**src/rtl/plab4_net_router_input_ctrl_tdm_arb_if.sv**
```systemverilog
// Handshake bundle between the per-domain input queues, the TDM input
// controller and the output-port arbiters of one router input port.
interface plab4_net_router_input_ctrl_tdm_arb_if #(
   parameter int unsigned p_num_domains = 4,
   parameter int unsigned p_dest_nbits  = 3
);
   logic [p_num_domains*p_dest_nbits-1:0] dest;
   logic [p_num_domains-1:0]              in_val;
   logic [p_num_domains-1:0]              in_rdy;
   logic [2:0]                            reqs;
   logic [2:0]                            grants;

   modport master (output dest, in_val, grants, input in_rdy, reqs);
   modport slave  (input dest, in_val, grants, output in_rdy, reqs);
endinterface

```
**src/rtl/plab4_net_router_input_ctrl_tdm_arb.sv**
```systemverilog
// Router input control with a fixed time-division schedule across security
// domains; only the epoch owner may request, and a trailing dead window
// keeps transfers from spilling into the next domain's epoch.
module plab4_net_router_input_ctrl_tdm_arb #(
   parameter int unsigned p_router_id    = 0,
   parameter int unsigned p_num_routers  = 8,
   parameter int unsigned p_num_domains  = 4,
   parameter int unsigned p_epoch_len    = 8,
   parameter int unsigned p_dead_cycles  = 1,
   parameter logic [2:0]  p_default_reqs = 3'b001,
   localparam int unsigned c_dest_nbits  = $clog2(p_num_routers),
   localparam int unsigned c_dom_nbits   = $clog2(p_num_domains)
) (
   input  logic                   clk,
   input  logic                   reset_n,
   plab4_net_router_input_ctrl_tdm_arb_if.slave io,
   output logic [c_dom_nbits-1:0] domain,
   output logic                   epoch_start,
   output logic                   dead
);

   localparam int unsigned c_ep_nbits = (p_epoch_len > 1) ? $clog2(p_epoch_len) : 1;
   localparam logic [c_ep_nbits-1:0]  c_ep_last    = c_ep_nbits'(p_epoch_len - 1);
   localparam logic [c_ep_nbits-1:0]  c_dead_start = c_ep_nbits'(p_epoch_len - p_dead_cycles);
   localparam logic [c_dom_nbits-1:0] c_dom_last   = c_dom_nbits'(p_num_domains - 1);

   if (p_num_domains < 2) begin : g_chk_dom
      $fatal(1, "p_num_domains must be >= 2");
   end
   if (p_epoch_len < 2) begin : g_chk_epoch
      $fatal(1, "p_epoch_len must be >= 2");
   end
   if (p_dead_cycles >= p_epoch_len) begin : g_chk_dead
      $fatal(1, "p_dead_cycles must be < p_epoch_len");
   end

   logic [c_ep_nbits-1:0]   epoch_cnt_q, epoch_cnt_d;
   logic [c_dom_nbits-1:0]  dom_cnt_q, dom_cnt_d;
   logic                    act_val;
   logic [c_dest_nbits-1:0] act_dest;
   logic [2:0]              route;
   logic                    fire;

   always_comb begin
      epoch_cnt_d = epoch_cnt_q + 1'b1;
      dom_cnt_d   = dom_cnt_q;
      if (epoch_cnt_q == c_ep_last) begin
         epoch_cnt_d = '0;
         dom_cnt_d   = (dom_cnt_q == c_dom_last) ? '0 : dom_cnt_q + 1'b1;
      end
   end

   always_ff @(posedge clk or negedge reset_n) begin
      if (!reset_n) begin
         epoch_cnt_q <= '0;
         dom_cnt_q   <= '0;
      end else begin
         epoch_cnt_q <= epoch_cnt_d;
         dom_cnt_q   <= dom_cnt_d;
      end
   end

   // With no dead cycles the start threshold would alias to 0 when
   // p_epoch_len is a power of two, so it is gated explicitly.
   always_comb begin
      domain      = dom_cnt_q;
      epoch_start = (epoch_cnt_q == '0);
      dead        = (p_dead_cycles != 0) && (epoch_cnt_q >= c_dead_start);
   end

   // Only the active domain's slice is ever selected, so idle or saturated
   // neighbours cannot influence reqs or in_rdy.
   always_comb begin
      act_val  = 1'b0;
      act_dest = '0;
      for (int unsigned k = 0; k < p_num_domains; k++) begin
         if (dom_cnt_q == c_dom_nbits'(k)) begin
            act_val  = io.in_val[k];
            act_dest = io.dest[k*c_dest_nbits +: c_dest_nbits];
         end
      end
      route     = (act_dest == c_dest_nbits'(p_router_id)) ? 3'b010 : p_default_reqs;
      io.reqs   = (act_val && !dead) ? route : 3'b000;
      fire      = act_val && !dead && (|(io.reqs & io.grants));
      io.in_rdy = '0;
      for (int unsigned k = 0; k < p_num_domains; k++) begin
         if (dom_cnt_q == c_dom_nbits'(k)) begin
            io.in_rdy[k] = fire;
         end
      end
   end

endmodule
```
**src/flat_wrapper.sv**
```systemverilog
// flat-port wrapper written by rule: the top's interface ports become plain ports
module plab4_net_router_input_ctrl_tdm_arb_flat 
#(
   parameter int unsigned p_router_id    = 0,
   parameter int unsigned p_num_routers  = 8,
   parameter int unsigned p_num_domains  = 4,
   parameter int unsigned p_epoch_len    = 8,
   parameter int unsigned p_dead_cycles  = 1,
   parameter logic [2:0]  p_default_reqs = 3'b001,
   localparam int unsigned c_dest_nbits  = $clog2(p_num_routers),
   localparam int unsigned c_dom_nbits   = $clog2(p_num_domains)
)
  (clk, reset_n, domain, epoch_start, dead, io_dest, io_in_val, io_grants, io_in_rdy, io_reqs);
  plab4_net_router_input_ctrl_tdm_arb_if #(.p_num_domains(p_num_domains)) io_i ();
  input  logic clk;
  input  logic reset_n;
  output logic [c_dom_nbits-1:0] domain;
  output logic epoch_start;
  output logic dead;
  input wire logic [$bits(io_i.dest)-1:0] io_dest;
  input wire logic [$bits(io_i.in_val)-1:0] io_in_val;
  input wire logic [$bits(io_i.grants)-1:0] io_grants;
  output wire logic [$bits(io_i.in_rdy)-1:0] io_in_rdy;
  output wire logic [$bits(io_i.reqs)-1:0] io_reqs;
  assign io_i.dest = io_dest;
  assign io_i.in_val = io_in_val;
  assign io_i.grants = io_grants;
  assign io_in_rdy = io_i.in_rdy;
  assign io_reqs = io_i.reqs;
  plab4_net_router_input_ctrl_tdm_arb #(.p_router_id(p_router_id), .p_num_routers(p_num_routers), .p_num_domains(p_num_domains), .p_epoch_len(p_epoch_len), .p_dead_cycles(p_dead_cycles), .p_default_reqs(p_default_reqs)) u_core (.clk(clk), .reset_n(reset_n), .io(io_i), .domain(domain), .epoch_start(epoch_start), .dead(dead));
endmodule
```
**config.mk**
```make
export PLATFORM = ihp-sg13g2
export DESIGN_NAME = plab4_net_router_input_ctrl_tdm_arb_flat
export DESIGN_NICKNAME = d
export VERILOG_FILES = /design/src/rtl/plab4_net_router_input_ctrl_tdm_arb_if.sv /design/src/rtl/plab4_net_router_input_ctrl_tdm_arb.sv /design/src/flat_wrapper.sv
export SDC_FILE = /design/constraint.sdc
export NUM_CORES = 1
export LEC_CHECK = 0
export BUFFER_PORTS_ARGS = -buffer_cell sg13g2_buf_2
export CORE_AREA = 25 25 88 91
export CTS_CLUSTER_DIAMETER = 40
export DETAILED_ROUTE_END_ITERATION = 7
export DIE_AREA = 0 0 113 116
export GPL_TIMING_DRIVEN = 0
export PLACE_DENSITY = 0.38
export SLEW_MARGIN = 10
export SYNTH_ARGS = -nofsm -noshare
export SYNTH_HDL_FRONTEND = slang
export SYNTH_SLANG_ARGS = --single-unit
export TNS_END_PERCENT = 100
```
**constraint.sdc**
```tcl
create_clock -name clk -period 1.1 [get_ports clk]
set_input_delay 0.22 -clock clk [delete_from_list [all_inputs] [get_ports clk]]
set_output_delay 0.22 -clock clk [all_outputs]
set_load 0.02 [all_outputs]
```
==> results.toml, run 1 <==
[placed_design]
dp_cells = 75
hpwl_um = 1920
numPortBuffers = 29
placed_area_mm2 = 0.00105
gp_congestion = 0.512

[synth]
synth_seq_cells = 5
syn-num-nets = 66
synth_area_leaders = "dfrbpq_1, mux2_1, buf_16"
synth_cell_types = 21
synth.most_common_cell = "nand2_1"
avgSynthCellArea_um2 = 16.3
ys_warn_count = 1
synthDominantCellAreaShare = 0.334
synth_ff_type = "dfrbpq_1"
syn_area_um2 = 733
synth_commonest_cells = "nand2_1, dfrbpq_1, inv_1"
yosysSeqAreaShare = 0.334
yosysTopAreaCell = "dfrbpq_1"
syn_inst = 45

[routing]
drt_wl_total_um = 2200
drt_iter0_drc = 13
first_pass_iters = 3
wl_per_cell_um = 25.9
viasPerCell = 4.42
route.detailed.drc = 0
antenna_left = 0
vias = 376

[cells_and_area]
final_layout_size_suffix_gt1_frac = 0.553
multi_input_area_um2 = 439
ff_latch_area_um2 = 247
nFillCells = 292
fin_cells = 85
antennaDiodeCount = 0
layout.nets = 107
post-route-util = 0.276
final_cell_area_mm2 = 0.00111
area_growth_pct = 51.0

[global_route]
grt.total_usage = 0.0239
grt_max_degree = 8
grt_pass1_wl_um = 3180
antenna_found_initial = 0
grt_pass1_vias = 443
overflow = 0

[worst_setup_path]
slowest_stage = "dfrbpq_2"
cp.arrival_ns = 0.99
crit_type = "register to output port"
critPathMaxFanout = 6
critPathMaxStageDelay_ns = 0.21
regToRegSetupSlack_ns = 0.31
worstSetupPathDepth = 6
crit_family = "flip-flops"
endpoint_kind = "output port"
r2r_start = "u_core.epoch_cnt_q[0]"
cp.required_ns = 0.88
crit_chain = "nor2b_2 > a21oi_2 > mux2_1 > buf_1 > nor3_2 > buf_2"
timing.rr.end = "u_core.domain[1]"
critPathLaunchType = "register"
reg2reg_depth = 4
path_buf_inv = 2

[floorplanning]
die_x_um = 113
die_area_mm2 = 0.0131
rows = 17
tapCellCount = 0
core_mm2 = 0.00401
io_pins = 32
fp.dieH_um = 116
start_util = 0.183

[sta]
worst_slew_pin_slew_ns = 0.154
period_share = 1.10
skew_ns = 0.00418
maxSlewViolCount = 0
setup_slack_ns = -0.106
holdWs_ns = 0.286
setup_viol = 6
clock.fmax_ghz = 0.829
drv_fanout = 0
period_needed_ns = 1.21
hold_viol = 0
max_slew_margin = 0.939
rsz0062_at_grt = "yes"

[job]
drv_cap = 0

[pwr]
power.switching_mw = 0.0731
seqPwrFrac = 0.590
p_int_mw = 0.329
p_total_mw = 0.403
ir_drop_uv = 1610
power_frac_clock = 0.253
power_density_mw_per_mm2 = 364
p_comb_frac = 0.157
leakage_nw = 185
switching_share = 0.182

[cts]
htree_levels = 1
clk_path_buf_depth = 2
cts.sinks = 5
clockRootBuffer = "buf_2"
hold_buffers = 0
path_clk_slew_ns = 0.04
tritoncts = "built"
numCtsBuffers = 3
clock_latency_ns = 0.14

[run_status]
status = "complete, but fails checks"
violations = "setup timing"

[hold_path]
hp-class = "input port to async pin"
kinds of logic after synthesis:
| kind of cell | share of synthesized area |
|---|---|
| muxes | 0.126 |
| AOI/OAI and AO/OA | 0.0396 |
| and+or+nand+nor | 0.290 |
| buffers and inverters | 0.121 |
| other | 0.00990 |
| xor gates and xnor gates | 0.0792 |
| DFF | 0.334 |
flip-flops by register name (all words and copies together) (netlist names):
name,cells
u_core.domain,2
u_core.epoch_cnt_q,3
final cells by class:
type,instances,share of cell area
plain buffers,2,0.0148
clock inverters,1,0.00492
repair buffers,37,0.303
clock buffers,3,0.0246
inverters,5,0.0262
multi-input cells,31,0.397
flip-flops and latches,5,0.223
tie cells,1,0.00656
how the worst max path moves through the flow:
stage,endpoint,from,slack [ns]
after global routing,io_in_rdy[3],u_core.domain[1],-0.18
after global placement,io_in_rdy[1],io_dest[4],-0.04
after floorplan,io_in_rdy[0],u_core.domain[1],0.02
after detailed placement,io_in_rdy[1],u_core.domain[1],-0.26
final,io_in_rdy[3],u_core.domain[1],-0.11
after CTS,io_in_rdy[3],u_core.domain[1],-0.18
power groups by stage:
stage,clock (mW),combinational (mW),sequential [mW]
finish,0.102,0.0632,0.237
global route,0.116,0.0696,0.237
CTS,0.106,0.0597,0.237
detailed placement,0,0.0571,0.240
global placement,0,0.0569,0.240
floorplan,0,0.0235,0.240
worst register-to-register path, stage delays in order (launching register included):
cell      delay (ns)
dfrbpq_1        0.23
nand3_1         0.18
inv_2           0.09
nand2_1         0.07
xnor2_1         0.09
metrics by stage:
step	TNS, ns	worst slack, ns
3_3_place_gp	-0.0723	-0.0430
4_1_cts	-0.954	-0.180
2_1_floorplan	0	0.0171
6_report	-0.548	-0.106
5_1_grt	-1.03	-0.184
3_5_place_dp	-1.22	-0.259
per-layer routing:
metal	routed length [µm]	part of all wire	GRT usage	vias to the layer above
Metal5	0	0	0	-
Metal4	0	0	0	0
Metal3	1210	0.55	0.0462	0
Metal2	987	0.45	0.0492	145
Metal1	-	-	-	231
cell usage in the layout, fill, tap and decap left out, drive strengths merged:
master  instances
nor2            3
mux4            1
nand2b          1
xor2            1
inv             6
buf            42
nand3           1
nor3            2
nor2b           3
nor4            5
nand2           6
tielo           1
xnor2           3
a21oi           2
dfrbpq          5
mux2            3
repair_timing:
item,4_1_cts,5_1_grt
endpoints found under the setup margin,6,7
setup buffers,6,2
resized for setup,5,3
pin swaps,6,3
No activity file was read; power rests on OpenSTA's default activity.
==> run 2, diff against run 1 <==
--- a/config.mk
+++ b/config.mk
@@ -11,7 +11,6 @@
 export DETAILED_ROUTE_END_ITERATION = 7
 export DIE_AREA = 0 0 113 116
 export GPL_TIMING_DRIVEN = 0
-export PLACE_DENSITY = 0.38
 export SLEW_MARGIN = 10
 export SYNTH_ARGS = -nofsm -noshare
 export SYNTH_HDL_FRONTEND = slang
==> run 2 against run 1 <==
The flow still finishes with violations (setup timing). Power fell by 1.3%. Sequential cell count did not move. Critical path depth did not move. Sequential power barely moved. Via count rose by 9.8%. Final area rose by 2.3%. Clock power barely moved. Die area did not move. Combinational power fell by 7.4%. First-iteration DRC count rose by 69%.
==> results.toml, run 2 (same netlist as run 1, synthesis figures left out) <==
[placed_design]
numPortBuffers = 29
dp_cells = 75
hpwl_um = 1910
gp_congestion = 0.568

[cells_and_area]
multi_input_area_um2 = 439
final_layout_size_suffix_gt1_frac = 0.576
nFillCells = 290
largest_reg_flops = 3
fin_cells = 85
final_common_cell = "buf_2"
antennaDiodeCount = 0
area_growth_pct = 54.5
ff_latch_area_um2 = 247
top_register = "u_core.epoch_cnt_q"
final_cell_mix = "buf_2, buf_1, nand2_1"
layout.nets = 107

[cts]
cts.sinks = 5
tritoncts = "built"
clock_latency_ns = 0.14
htree_levels = 1
numCtsBuffers = 3
path_clk_slew_ns = 0.04
clockRootBuffer = "buf_2"
clk_path_buf_depth = 2

[global_route]
antenna_found_initial = 0
grt_max_degree = 9
grt.total_usage = 0.0252
grt_pass1_vias = 467
overflow = 0
grt_pass1_wl_um = 3380

[worst_setup_path]
crit_family = "simple AND/OR/NAND/NOR gates"
path_buf_inv = 2
endpoint_kind = "output port"
crit_type = "register to output port"
critPathLaunchType = "register"
critPathMaxFanout = 7
crit_chain = "buf_16 > nor2b_2 > a21oi_2 > mux2_1 > nor4_2 > buf_2"
cp.required_ns = 0.88
cp.arrival_ns = 1.06
slowest_stage = "dfrbpq_2"
regToRegSetupSlack_ns = 0.31
critPathMaxStageDelay_ns = 0.20

[job]
drv_cap = 0

[routing]
antenna_left = 0
route.detailed.drc = 0
drt_wl_total_um = 2300
wl_per_cell_um = 27.0
drt_iter0_drc = 22
first_pass_iters = 4
viasPerCell = 4.86
vias = 413

[floorplanning]
tapCellCount = 0
die_x_um = 113
core_mm2 = 0.00401
fp.dieH_um = 116
io_pins = 32
rows = 17
die_area_mm2 = 0.0131
start_util = 0.183

[sta]
hold_viol = 0
maxSlewViolCount = 0
clock.fmax_ghz = 0.781
setup_slack_ns = -0.180
period_share = 1.16
skew_ns = 0.000965
rsz0062_at_grt = "yes"
max_slew_margin = 0.954
setup_viol = 6
worst_slew_pin_slew_ns = 0.114
fin_tns_setup_ns = -0.944
period_needed_ns = 1.28
drv_fanout = 0

[pwr]
p_total_mw = 0.397
ir_drop_uv = 549
leakage_nw = 184
power_density_mw_per_mm2 = 351

[hold_path]
hp-class = "input port to async pin"

[run_status]
violations = "setup timing"
status = "complete, but fails checks"
run 2: what timing repair did:
item,in CTS,in global routing
endpoints found under the setup margin,7,7
setup buffers,3,4
pin swaps,7,3
gates resized for setup,5,2
hold buffers,0,0
endpoints found under the hold margin,0,0
run 2: worst paths after layout:
| path | start | depth (start not counted) | to |
|---|---|---|---|
| max in group asynchronous | reset_n | 1 | u_core.epoch_cnt_q[0] |
| worst min register to register | u_core.epoch_cnt_q[0] | 1 | u_core.epoch_cnt_q[0] |
| worst max register to register | u_core.epoch_cnt_q[1] | 5 | u_core.domain[1] |
| min in group clk | u_core.epoch_cnt_q[0] | 1 | u_core.epoch_cnt_q[0] |
| worst min-delay path | reset_n | 1 | u_core.domain[1] |
| worst max-delay path | u_core.domain[1] | 6 | io_in_rdy[1] |
run 2: layout make-up:
type	instances	share of cell area
timing repair buffer	37	0.319
sequential	5	0.218
clock inverter	1	0.00481
inverter	5	0.0256
multi-input combinational	31	0.388
clock buffer	3	0.0240
buffer	2	0.0144
tie	1	0.00641
run 2: through the flow:
| step | util | instance area [µm²] | hold WS [ns] | setup WS [ns] |
|---|---|---|---|---|
| finish | 0.282 | 1130 | 0.289 | -0.180 |
| global route | 0.282 | 1130 | 0.283 | -0.257 |
| CTS | 0.273 | 1100 | 0.288 | -0.199 |
| detailed placement | 0.261 | 1050 | 0.291 | -0.251 |
| global placement | 0.259 | 1040 | 0.281 | -0.0211 |
| floorplan | - | 775 | 0.270 | 0.0171 |
run 2: metal layers:
| layer | part of all wire | wire length (µm) | global-route usage | up-vias |
|---|---|---|---|---|
| Metal1 | - | - | - | 231 |
| Metal3 | 0.59 | 1360 | 0.0521 | 4 |
| Metal5 | 0 | 0 | 0 | - |
| Metal2 | 0.40 | 914 | 0.0478 | 178 |
| Metal4 | 0.0087 | 20 | 0 | 0 |
run 2: report_power, final:
part | internal (mW) | switching (mW)
Sequential | 0.237 | 0
Clock | 0.0561 | 0.0451
Combinational | 0.0313 | 0.0273
Total | 0.325 | 0.0724
run 2: worst register-to-register path: stages, from the launching register on:
cell	delay [ns]
dfrbpq_1	0.22
nand3_1	0.13
buf_2	0.11
inv_2	0.06
nand2_1	0.07
xnor2_1	0.09
==> run 3, diff against run 2 <==
--- a/config.mk
+++ b/config.mk
@@ -6,6 +6,7 @@
 export NUM_CORES = 1
 export LEC_CHECK = 0
 export BUFFER_PORTS_ARGS = -buffer_cell sg13g2_buf_2
+export CAP_MARGIN = 10
 export CORE_AREA = 25 25 88 91
 export CTS_CLUSTER_DIAMETER = 40
 export DETAILED_ROUTE_END_ITERATION = 7
==> constraint.sdc (replaced) <==
create_clock -name clk -period 1.45 [get_ports clk]
set_input_delay 0.29 -clock clk [delete_from_list [all_inputs] [get_ports clk]]
set_output_delay 0.29 -clock clk [all_outputs]
set_load 0.02 [all_outputs]
==> run 3 against run 2 <==
Sequential share of layout area is 2.1 points higher. Cell count down 7.1%. The run now ends clean. Sequential cell count is the same. Clock skew increased by 0.0022 ns. Critical path type unchanged.
==> results.toml, run 3 (same netlist as run 1, synthesis figures left out) <==
[pwr]
power_frac_clock = 0.259
power.switching_mw = 0.0547
p_int_mw = 0.246
p_comb_frac = 0.143
seqPwrFrac = 0.598
p_total_mw = 0.301
power_density_mw_per_mm2 = 292
switching_share = 0.182
leakage_nw = 190
ir_drop_uv = 1010

[sta]
maxSlewViolCount = 0
drv_fanout = 0
setup_viol = 0
hold_viol = 0
period_needed_ns = 1.36
rsz0062_at_grt = "no"
fin_tns_setup_ns = 0
clock.fmax_ghz = 0.738
period_share = 0.935
holdWs_ns = 0.296
skew_ns = 0.00318
setup_slack_ns = 0.0944
worst_slew_pin_slew_ns = 0.187
max_slew_margin = 0.926

[global_route]
grt.total_usage = 0.0222
grt_pass1_wl_um = 3110
grt_pass1_vias = 471
overflow = 0
grt_max_degree = 9
antenna_found_initial = 0

[worst_setup_path]
crit_type = "register to output port"
critPathMaxStageDelay_ns = 0.21
r2r_start = "u_core.epoch_cnt_q[0]"
slowest_stage = "dfrbpq_2"
cp.required_ns = 1.16
startpoint = "u_core.domain[1]"
endpoint_kind = "output port"
path_buf_inv = 2
cp.arrival_ns = 1.07
critPathMaxFanout = 8
crit_family = "buffers and inverters"
critPathLaunchType = "register"
crit_chain = "buf_8 > nor2b_2 > a21oi_2 > mux2_1 > nor4_2 > buf_2"

[placed_design]
numPortBuffers = 29
hpwl_um = 1840
gp_congestion = 0.517
pre_cts_ws_ns = 0.0125
placed_area_mm2 = 0.00100

[routing]
first_pass_iters = 3
wl_per_cell_um = 26.7
drt_wl_total_um = 2110
route.detailed.drc = 0
drt_iter0_drc = 18
viasPerCell = 5.25
antenna_left = 0
vias = 415

[cells_and_area]
final_cell_mix = "buf_2, nand2_1, inv_1"
final_common_cell = "buf_2"
final_layout_size_suffix_gt1_frac = 0.544
area_growth_pct = 40.6
largest_reg_flops = 3
antennaDiodeCount = 0
top_register = "u_core.epoch_cnt_q"
final_cell_area_mm2 = 0.00103
layout.nets = 101

[floorplanning]
core_mm2 = 0.00401
io_pins = 32
die_area_mm2 = 0.0131
fp.dieH_um = 116
start_util = 0.183
rows = 17
die_x_um = 113
tapCellCount = 0

[cts]
tritoncts = "built"
path_clk_slew_ns = 0.04
clock_latency_ns = 0.14
clk_path_buf_depth = 2
hold_buffers = 0
numCtsBuffers = 3
cts.sinks = 5
htree_levels = 1
clockRootBuffer = "buf_2"

[hold_path]
worstHoldStart = "u_core.epoch_cnt_q[1]"
hp-class = "register to register"

[job]
drv_cap = 0

[run_status]
status = "completed"
==> run 3: power groups by stage <==
stage	registers, mW	clock network, mW	logic [mW]
5_1_grt	0.180	0.0835	0.0476
6_report	0.180	0.0779	0.0432
3_5_place_dp	0.182	0	0.0416
2_1_floorplan	0.182	0	0.0164
3_3_place_gp	0.182	0	0.0403
4_1_cts	0.180	0.0784	0.0425
==> run 3: metal layers <==
metal | track usage | up-vias | wire [µm]
Metal5 | 0 | - | 0
Metal4 | 0 | 0 | 29
Metal3 | 0.0403 | 6 | 1040
Metal2 | 0.0492 | 190 | 1040
Metal1 | - | 219 | -
==> run 3: worst paths after layout <==
path | endpoint | slack (ns) | cells past startpoint
setup / recovery | io_in_rdy[2] | 0.09 | 6
hold / removal | u_core.epoch_cnt_q[1] | 0.30 | 1
setup reg to reg | u_core.domain[1] | 0.57 | 4
hold reg to reg | u_core.epoch_cnt_q[1] | 0.30 | 1
max in group asynchronous | u_core.domain[0] | 1.07 | 1
min in group asynchronous | u_core.epoch_cnt_q[0] | 0.36 | 1
==> run 3: worst reg2reg max path: cells and delay by family, from the launching register on <==
kind / cells / stage delay [ns]
DFF: 1 / 0.23
and+or+nand+nor: 2 / 0.28
xor gates and xnor gates: 1 / 0.10
buffers and inverters: 1 / 0.15
==> run 3: timing repair <==
item                                    CTS  global route
resized for setup                         5             1
pin swaps                                 1             2
setup buffers                             0             1
endpoints found under the setup margin    4             2
==> run 3: final cells by class <==
class,count,area [µm²]
fillers,290,2980
multi-input cells,31,406
repair buffers,31,294
flip-flops and latches,5,247
clock buffers,3,27.2
inverters,5,27.2
plain buffers,2,16.3
tie cells,1,7.26
clock inverters,1,5.44
==> run 3: per-stage QoR <==
stage	cells	util
global placement	74	0.248
finish	79	0.257
global route	79	0.257
detailed placement	75	0.250
CTS	79	0.264
floorplan	45	-
